===== config.mk =====
export PLATFORM = ihp-sg13g2
export DESIGN_NAME = fetch_ctrl
export DESIGN_NICKNAME = d
export VERILOG_FILES = /design/src/rtl/fetch_ctrl.sv
export SDC_FILE = /design/constraint.sdc
export NUM_CORES = 1
export LEC_CHECK = 0
export BUFFER_PORTS_ARGS = -buffer_cell sg13g2_buf_1
export CAP_MARGIN = 20
export CELL_PAD_IN_SITES_DETAIL_PLACEMENT = 0
export CELL_PAD_IN_SITES_GLOBAL_PLACEMENT = 2
export CORE_ASPECT_RATIO = 0.5
export CORE_UTILIZATION = 29
export CTS_CLUSTER_SIZE = 6
export DETAILED_ROUTE_END_ITERATION = 6
export GPL_TIMING_DRIVEN = 0
export HOLD_SLACK_MARGIN = 0.08
export PLACE_DENSITY = 0.81
export REMOVE_ABC_BUFFERS = 1
export SETUP_SLACK_MARGIN = 0.05
export SYNTH_ARGS = -nofsm -noshare
export SYNTH_HDL_FRONTEND = slang
export SYNTH_SLANG_ARGS = --single-unit

===== constraint.sdc =====
create_clock -name i_clk -period 1.3 [get_ports i_clk]
set_input_delay 0.13 -clock i_clk [delete_from_list [all_inputs] [get_ports i_clk]]
set_output_delay 0.13 -clock i_clk [all_outputs]
set_load 0.05 [all_outputs]

===== src/rtl/fetch_ctrl.sv =====
// Fetch-stage pipeline control: boot hold, branch redirect, load-use bubbles and
// terminal halt, with saturating stall/flush event counters.
module fetch_ctrl #(
   parameter int unsigned BOOT_CYC   = 4,
   parameter int unsigned LD_BUBBLES = 1,
   parameter int unsigned CNT_W      = 16
) (
   input  logic             i_clk,
   input  logic             i_rst,
   input  logic             i_br_taken,
   input  logic [31:0]      i_br_target,
   input  logic             i_ld_use,
   input  logic             i_halt,
   output logic             o_pc_en,
   output logic             o_pc_sel,
   output logic [31:0]      o_pc_br,
   output logic             o_stall_ifid,
   output logic             o_flush_ifid,
   output logic             o_flush_idex,
   output logic             o_halted,
   output logic [CNT_W-1:0] o_stall_cnt,
   output logic [CNT_W-1:0] o_flush_cnt
);

   typedef enum logic [1:0] {
      ST_BOOT,
      ST_RUN,
      ST_LDSTALL,
      ST_HALT
   } state_t;

   localparam logic [2:0] BOOT_INIT = 3'(BOOT_CYC - 1);
   localparam logic [2:0] LD_INIT   = 3'(LD_BUBBLES - 2);

   state_t           r_state;
   state_t           w_nextState;
   logic [2:0]       r_cnt;
   logic [2:0]       w_nextCnt;
   logic             w_incStall;
   logic             w_incFlush;
   logic [CNT_W-1:0] r_stallCnt;
   logic [CNT_W-1:0] r_flushCnt;

   always_ff @(posedge i_clk or negedge i_rst) begin
      if (!i_rst) begin
         r_state <= ST_BOOT;
         r_cnt   <= BOOT_INIT;
      end else begin
         r_state <= w_nextState;
         r_cnt   <= w_nextCnt;
      end
   end

   // Halt outranks a same-cycle branch so the halting instruction never redirects.
   always_comb begin
      w_nextState  = r_state;
      w_nextCnt    = r_cnt;
      w_incStall   = 1'b0;
      w_incFlush   = 1'b0;
      o_pc_en      = 1'b0;
      o_pc_sel     = 1'b0;
      o_pc_br      = 32'h0;
      o_stall_ifid = 1'b0;
      o_flush_ifid = 1'b0;
      o_flush_idex = 1'b0;
      o_halted     = 1'b0;
      case (r_state)
         ST_BOOT: begin
            o_flush_ifid = 1'b1;
            o_flush_idex = 1'b1;
            if (r_cnt == 3'd0) begin
               w_nextState = ST_RUN;
            end else begin
               w_nextCnt = r_cnt - 3'd1;
            end
         end
         ST_RUN: begin
            if (i_halt) begin
               o_flush_ifid = 1'b1;
               o_flush_idex = 1'b1;
               w_nextState  = ST_HALT;
            end else if (i_br_taken) begin
               o_pc_en      = 1'b1;
               o_pc_sel     = 1'b1;
               o_pc_br      = i_br_target;
               o_flush_ifid = 1'b1;
               o_flush_idex = 1'b1;
               w_incFlush   = 1'b1;
            end else if (i_ld_use) begin
               o_stall_ifid = 1'b1;
               o_flush_idex = 1'b1;
               w_incStall   = 1'b1;
               if (LD_BUBBLES > 1) begin
                  w_nextCnt   = LD_INIT;
                  w_nextState = ST_LDSTALL;
               end
            end else begin
               o_pc_en = 1'b1;
            end
         end
         ST_LDSTALL: begin
            if (i_halt) begin
               o_flush_ifid = 1'b1;
               o_flush_idex = 1'b1;
               w_nextState  = ST_HALT;
            end else if (i_br_taken) begin
               o_pc_en      = 1'b1;
               o_pc_sel     = 1'b1;
               o_pc_br      = i_br_target;
               o_flush_ifid = 1'b1;
               o_flush_idex = 1'b1;
               w_incFlush   = 1'b1;
               w_nextState  = ST_RUN;
            end else begin
               o_stall_ifid = 1'b1;
               o_flush_idex = 1'b1;
               w_incStall   = 1'b1;
               if (r_cnt == 3'd0) begin
                  w_nextState = ST_RUN;
               end else begin
                  w_nextCnt = r_cnt - 3'd1;
               end
            end
         end
         ST_HALT: begin
            o_halted     = 1'b1;
            o_flush_ifid = 1'b1;
         end
         default: begin
            w_nextState = ST_BOOT;
         end
      endcase
   end

   // Event counters stick at all-ones instead of wrapping.
   always_ff @(posedge i_clk or negedge i_rst) begin
      if (!i_rst) begin
         r_stallCnt <= '0;
         r_flushCnt <= '0;
      end else begin
         if (w_incStall && (r_stallCnt != '1)) begin
            r_stallCnt <= r_stallCnt + CNT_W'(1);
         end
         if (w_incFlush && (r_flushCnt != '1)) begin
            r_flushCnt <= r_flushCnt + CNT_W'(1);
         end
      end
   end

   assign o_stall_cnt = r_stallCnt;
   assign o_flush_cnt = r_flushCnt;

endmodule


==> summary.txt, run 1 <==
Worst setup path
  – Worst path required time: 1.17 ns
  – Slowest stage delay, CP: 0.20 ns
  – CP endpoint kind: output pin
  – Worst Path Buf+Inv: 5
  – CP arrival: 1.07 ns
  – CP top delay family: buffers and inverters
  – Crit path depth: 8
  – Worst-path maximum fanout: 8
  – Worst Reg-to-Reg Cells: 8
  – Critical path class: reg -> out
  – Critical-path top delay cell: dfrbpq_2
  – Startpoint Class: flop
  – CP Cell Sequence: xor2_1, nand2_2, inv_4, buf_8, buf_16, buf_16, and2_2, buf_8

Clocking
  – Worst-case clock buffer depth: 2
  – CTS tree: done
  – CTS sink count: 37
  – Clock transition at path regs: 0.03 ns
  – H-tree levels: 3
  – Clock tree root buffer cell: buf_8
  – Clk Latency, worst-skew pair: 0.17 ns
  – TritonCTS Buffers: 9

Floorplanning
  – Number of placement rows: 20
  – Die Height: 115 µm
  – Tapcells: 0
  – Initial Util: 0.308
  – Die ar.: 22,500 µm²
  – Die width: 195 µm
  – Core Footprint: 12,100 µm²
  – Top-Level Pins: 107

Timing
  – Pins Over Slew Limit: 0
  – Max-fanout violation count: 0
  – # setup viols final: 0
  – Worst-Margin Slew: 0.285 ns
  – Maximum clock rate: 0.834 GHz
  – Endpoints failing hold: 0
  – Period Utilization, post-route: 0.922
  – Final setup margin: 0.101 ns
  – Max transition margin: 0.886
  – Setup TNS: 0 ns
  – Post-layout min period: 1.20 ns
  – Clk_skew: 0.00381 ns
  – Unrepaired setup endpoints after global routing: true

Global route
  – Metal2 Track Usage GR: 0.136
  – Vias in the first global route: 2,046
  – Gr usage total: 0.0542
  – Largest net degree at the start of global routing: 9
  – Initial antenna violation count: 0
  – First-pass GRT wire length: 13.8 mm
  – Gr busiest metal: Metal2
  – Global-route Metal3 utilization: 0.0878
  – Global Route Metal4 Usage: 0
  – Overflow after GRT: 0

Min path
  – Worst min path class: in -> reg
  – Hold Path Stages: 3

Cells and area
  – Area Overhead vs Synth: 43.6%
  – Filler cells: 732
  – Final core utilization: 0.442
  – Final net count: 400
  – Share of layout cells above drive strength 1: 0.184
  – Ant diodes: 0

Power and ir drop
  – Pwr Density: 463 nW/µm²
  – Total power: 2.48 mW
  – Pleak: 459 nW
  – VDD IR max: 0.0115 V

Placed design
  – Post-DP HPWL: 6.92 mm
  – Dpl ws: -0.243 ns
  – Gpl congestion: 0.614
  – IO buf count: 106

Yosys
  – Flops & latches, synth: 37
  – Mapped Area: 3720 µm²
  – Syn_area_per_cell: 16.8 µm²
  – Cell variety after synth: 28
  – Register area share after synthesis: 0.487
  – Synth area leaders: dfrbpq_1, and2_1, mux2_1
  – Leading area contributor after synthesis: dfrbpq_1
  – Synth Warn #: 1
  – Post-synth top cells: and2_1, dfrbpq_1, a21oi_1
  – Synth top area share: 0.487
  – Most common flop cell mapped by yosys: dfrbpq_1
  – Mapped Cells: 222

Flow run
  – Max-cap violations: 0

Routing
  – DR pass1 iterations: 4
  – Antenna Violating Nets Remaining: 0
  – Vias per cell: 5.38
  – Final wirelength: 9.15 mm
  – Initial DRC Count: 105
  – DR WL/cell: 25.1 µm
  – Remaining DRCs: 0
  – Via Count: 1,959

Outcome
  – Run status: completed
-- repair_timing --
| item | 4_1_cts | 5_1_grt |
|---|---|---|
| hold buffers | 0 | 0 |
| setup buffers | 10 | 9 |
| setup endpoints to repair | 59 | 50 |
| hold endpoints to repair | 0 | 0 |
| pin swaps | 5 | 8 |
| resized for setup | 65 | 26 |
-- cells in the final DEF, fill, tap and decap left out, types with 2 or more instances in the layout --
cell and count:
buf_1 95, xor2_1 10, nand3b_1 5, dfrbpq_1 36, nor4_2 2, nand4_1 10, inv_1 12, nand2_1 12
and2_2 2, o21ai_1 2, nor3_1 7, a21o_1 3, nor2b_1 2, a21oi_1 14, buf_4 7, nor2_1 8
nor3_2 7, buf_16 2, nand2b_1 7, buf_8 25, nor4_1 4, and2_1 35, nand3_1 9, buf_2 17
xnor2_1 9, mux2_1 8, and3_1 3, or2_1 2, and4_1 3
-- logic make-up after synthesis --
logic type / share of synthesized area
multiplexers: 0.0390
XOR/XNOR: 0.0741
buffers and inverters: 0.0424
AND/OR/NAND/NOR: 0.306
AO/OA/AOI/OAI: 0.0521
flip-flops: 0.487
-- metal layers --
| layer | routed length (µm) | vias to the layer above |
|---|---|---|
| Metal5 | 0 | - |
| Metal4 | 45 | 0 |
| Metal3 | 4160 | 17 |
| Metal2 | 4950 | 870 |
| Metal1 | - | 1072 |
-- worst paths after layout --
| kind | startpoint | endpoint | slack [ns] |
|---|---|---|---|
| hold reg to reg | r_cnt[2] | r_cnt[2] | 0.27 |
| setup reg to reg | r_state[0] | o_flush_cnt[12] | 0.10 |
| max in group asynchronous | i_rst | o_flush_cnt[11] | 0.47 |
| hold / removal | i_halt | r_state[1] | 0.20 |
| setup / recovery | r_state[0] | o_pc_br[22] | 0.10 |
| min in group asynchronous | i_rst | o_flush_cnt[13] | 0.25 |
-- power breakdown --
group          switching [mW]  internal (mW)
combinational          0.0799         0.0381
clock                   0.301          0.514
sequential             0.0181           1.52
-- cell type report --
| class | instances | area, µm² | share of cell area |
|---|---|---|---|
| multi-input cells | 167 | 1820 | 0.341 |
| flip-flops and latches | 37 | 1810 | 0.339 |
| repair buffers | 137 | 1410 | 0.264 |
| clock buffers | 9 | 212 | 0.0397 |
| inverters | 11 | 67.1 | 0.0126 |
| clock inverters | 3 | 16.3 | 0.00305 |
-- per-stage QoR --
step | cell area [µm²] | hold WS (ns) | std cells
6_report | 5350 | 0.202 | 364
5_1_grt | 5350 | 0.201 | 364
4_1_cts | 5060 | 0.191 | 356
3_5_place_dp | 4510 | 0.264 | 337
3_3_place_gp | 4400 | 0.261 | 321
2_1_floorplan | 3630 | 0.227 | 215
-- flip-flops by register name (all words and copies together), names as in the netlist --
signal / flops
r_state: 2
o_flush_cnt: 16
o_stall_cnt: 16
r_cnt: 3
-- tightest hold or removal path: stages --
cell     delay [ns]
buf_1          0.09
a21oi_1        0.09
a21oi_1        0.03
Note: power is estimated with default switching activity, not from simulation.
==> inputs of run 2 (changes only) <==
--- a/config.mk
+++ b/config.mk
@@ -6,16 +6,16 @@
 export NUM_CORES = 1
 export LEC_CHECK = 0
 export BUFFER_PORTS_ARGS = -buffer_cell sg13g2_buf_1
-export CAP_MARGIN = 20
+export CAP_MARGIN = 10
 export CELL_PAD_IN_SITES_DETAIL_PLACEMENT = 0
 export CELL_PAD_IN_SITES_GLOBAL_PLACEMENT = 2
 export CORE_ASPECT_RATIO = 0.5
-export CORE_UTILIZATION = 29
-export CTS_CLUSTER_SIZE = 6
+export CORE_UTILIZATION = 26
+export CTS_CLUSTER_SIZE = 7
 export DETAILED_ROUTE_END_ITERATION = 6
 export GPL_TIMING_DRIVEN = 0
 export HOLD_SLACK_MARGIN = 0.08
-export PLACE_DENSITY = 0.81
+export PLACE_DENSITY = 0.76
 export REMOVE_ABC_BUFFERS = 1
 export SETUP_SLACK_MARGIN = 0.05
 export SYNTH_ARGS = -nofsm -noshare
==> constraint.sdc (replaced) <==
create_clock -name i_clk -period 0.98 [get_ports i_clk]
set_input_delay 0.098 -clock i_clk [delete_from_list [all_inputs] [get_ports i_clk]]
set_output_delay 0.098 -clock i_clk [all_outputs]
set_load 0.05 [all_outputs]
==> run 2 against run 1 <==
The run now ends with setup timing unresolved; wire length grew 19%; critical endpoint is now o_stall_cnt[14]; die area grew 8.7%; combinational power grew 46%; critical path depth is the same; power grew 34%; sequential share of layout area shrank 5.1 points; register-to-register slack lost 0.28 ns; clock-buffer cell count is the same; hold slack lost 0.050 ns; global-route usage grew 0.52 points; first-iteration DRC count shrank 42%; clock power grew 34%.
==> summary.txt, run 2 (synthesis results as in run 1) <==
Timing
  – Endpoints failing hold: 0 (unchanged)
  – Pins Over Slew Limit: 0 (unchanged)
  – Unrepaired setup endpoints after global routing: true
  – Worst-Margin Slew: 0.322 ns (+0.0364 ns)
  – Clk_skew: 0.00292 ns (-0.000898 ns)
  – Period Utilization, post-route: 1.19
  – Max transition margin: 0.872 (-0.0145)
  – Final setup margin: -0.184 ns (-0.285 ns)
  – # setup viols final: 67 (+67)
  – Maximum clock rate: 0.859 GHz
  – Max-fanout violation count: 0 (unchanged)
  – Post-layout min period: 1.16 ns

Placed design
  – Post-DP HPWL: 7.41 mm (+7.1%)
  – IO buf count: 106 (unchanged)
  – Post-DP Area: 4510 µm² (unchanged)
  – Post-Place Cells: 337 (unchanged)
  – Gpl congestion: 0.533 (-13%)

Floorplanning
  – Initial Util: 0.265 (-0.0431)
  – Tapcells: 0 (unchanged)
  – Core Footprint: 14,100 µm² (+16%)
  – Die ar.: 24,400 µm² (+8.7%)
  – Number of placement rows: 22 (+10%)
  – Die width: 204 µm (+4.6%)
  – Die Height: 120 µm (+3.9%)
  – Top-Level Pins: 107 (unchanged)

Clocking
  – CTS tree: done
  – Clk Latency, worst-skew pair: 0.17 ns (about the same)
  – Worst-case clock buffer depth: 2 (unchanged)
  – CTS sink count: 37 (unchanged)
  – Cts hold-fix bufs: 0 (unchanged)
  – H-tree levels: 3 (unchanged)
  – Clock tree root buffer cell: buf_8
  – TritonCTS Buffers: 9 (unchanged)
  – Clock transition at path regs: 0.03 ns (about the same)

Worst setup path
  – Critical path class: reg -> reg
  – CP endpoint kind: flop
  – Top cell by count, worst path: buf_8
  – Slowest stage delay, CP: 0.19 ns (about the same)
  – CP arrival: 1.21 ns (+0.14 ns)
  – CP Cell Sequence: buf_2, buf_8, nand3b_1, a21o_2, buf_8, inv_8, and4_1, mux2_1
  – Worst-path maximum fanout: 8 (unchanged)
  – Worst Path Buf+Inv: 4 (-1)
  – Worst path required time: 1.03 ns (-0.14 ns)
  – CP top delay family: buffers and inverters
  – Critical-path top delay cell: dfrbpq_2
  – Startpoint Class: flop

Power and ir drop
  – Pwr Density: 516 nW/µm² (+11%)
  – Pleak: 541 nW (+18%)
  – VDD IR max: 0.00776 V (-32%)

Routing
  – DR WL/cell: 26.8 µm (+6.5%)
  – Via Count: 2,242 (+14%)
  – DR pass1 iterations: 4 (unchanged)
  – Initial DRC Count: 61 (-42%)
  – Remaining DRCs: 0 (unchanged)
  – Final wirelength: 10.9 mm (+19%)
  – Vias per cell: 5.50 (+2.1%)
  – Antenna Violating Nets Remaining: 0 (unchanged)

Global route
  – Largest net degree at the start of global routing: 9 (unchanged)
  – First-pass GRT wire length: 16.6 mm (+20%)
  – Overflow after GRT: 0 (unchanged)
  – Vias in the first global route: 2,284 (+12%)
  – Gr usage total: 0.0594 (+0.00520)
  – Initial antenna violation count: 0 (unchanged)

Min path
  – Worst min path class: in -> async

Cells and area
  – Finished Cell Area: 6420 µm² (+20%)
  – Fin cells: 408 (+12%)
  – Share of layout cells above drive strength 1: 0.375 (+0.191)
  – Ant diodes: 0 (unchanged)
  – Most common cell after layout, fill and taps aside: buf_1
  – Area Overhead vs Synth: 72.5%
  – Final net count: 444 (+11%)
  – Commonest cells after routing, fill and taps aside: buf_1, buf_8, and2_1

Flow run
  – Max-cap violations: 0 (unchanged)

Outcome
  – Run status: finished with violations
  – Failing checks: setup timing
-- run 2: what timing repair did --
item                       4_1_cts  5_1_grt
pin swaps                       55       19
setup buffers                   48       27
gates resized for setup        201       32
cloned                           0        0
setup endpoints to repair       70       72
-- run 2: path summary, 6_finish.rpt --
path                       startpoint               to  slack, ns  cells after the start
min in group i_clk             i_halt       r_state[1]       0.18                      3
setup reg to reg           r_state[0]  o_stall_cnt[14]      -0.18                      8
max in group asynchronous       i_rst   o_flush_cnt[6]       0.25                      3
hold / removal                  i_rst   o_flush_cnt[7]       0.15                      1
setup / recovery           r_state[0]  o_stall_cnt[14]      -0.18                      8
hold reg to reg              r_cnt[2]         r_cnt[2]       0.27                      1
-- run 2: cell type report --
class / instances / area, µm²
Clock buffer: 9 / 212
Clock inverter: 3 / 16.3
Fill cell: 822 / 7630
Inverter: 11 / 78.0
Multi-Input combinational cell: 167 / 1980
Sequential cell: 37 / 1850
Timing Repair Buffer: 181 / 2290
-- run 2: stage by stage --
step | setup slack, ns | setup TNS (ns) | utilization | power, mW | hold WS (ns)
floorplan | -0.362 | -16.04 | - | 2.13 | 0.195
global placement | -0.536 | -33.40 | 0.313 | 2.21 | 0.268
detailed placement | -0.548 | -25.22 | 0.321 | 2.22 | 0.267
CTS | -0.165 | -6.30 | 0.445 | 3.34 | 0.148
global route | -0.244 | -12.62 | 0.457 | 3.42 | 0.151
finish | -0.184 | -7.37 | 0.457 | 3.32 | 0.152
-- run 2: power by group --
part           switching, mW  internal [mW]  total [mW]
registers             0.0189           2.03        2.05
clock network          0.409          0.682        1.09
logic                  0.118         0.0543       0.172
total                  0.546           2.77        3.32
-- run 2: layer usage --
layer | wire length, µm | share of wire | GRT usage
Metal5 | 0 | 0 | 0
Metal2 | 6180 | 0.57 | 0.161
Metal3 | 4530 | 0.41 | 0.0847
Metal4 | 213 | 0.019 | 0.00209
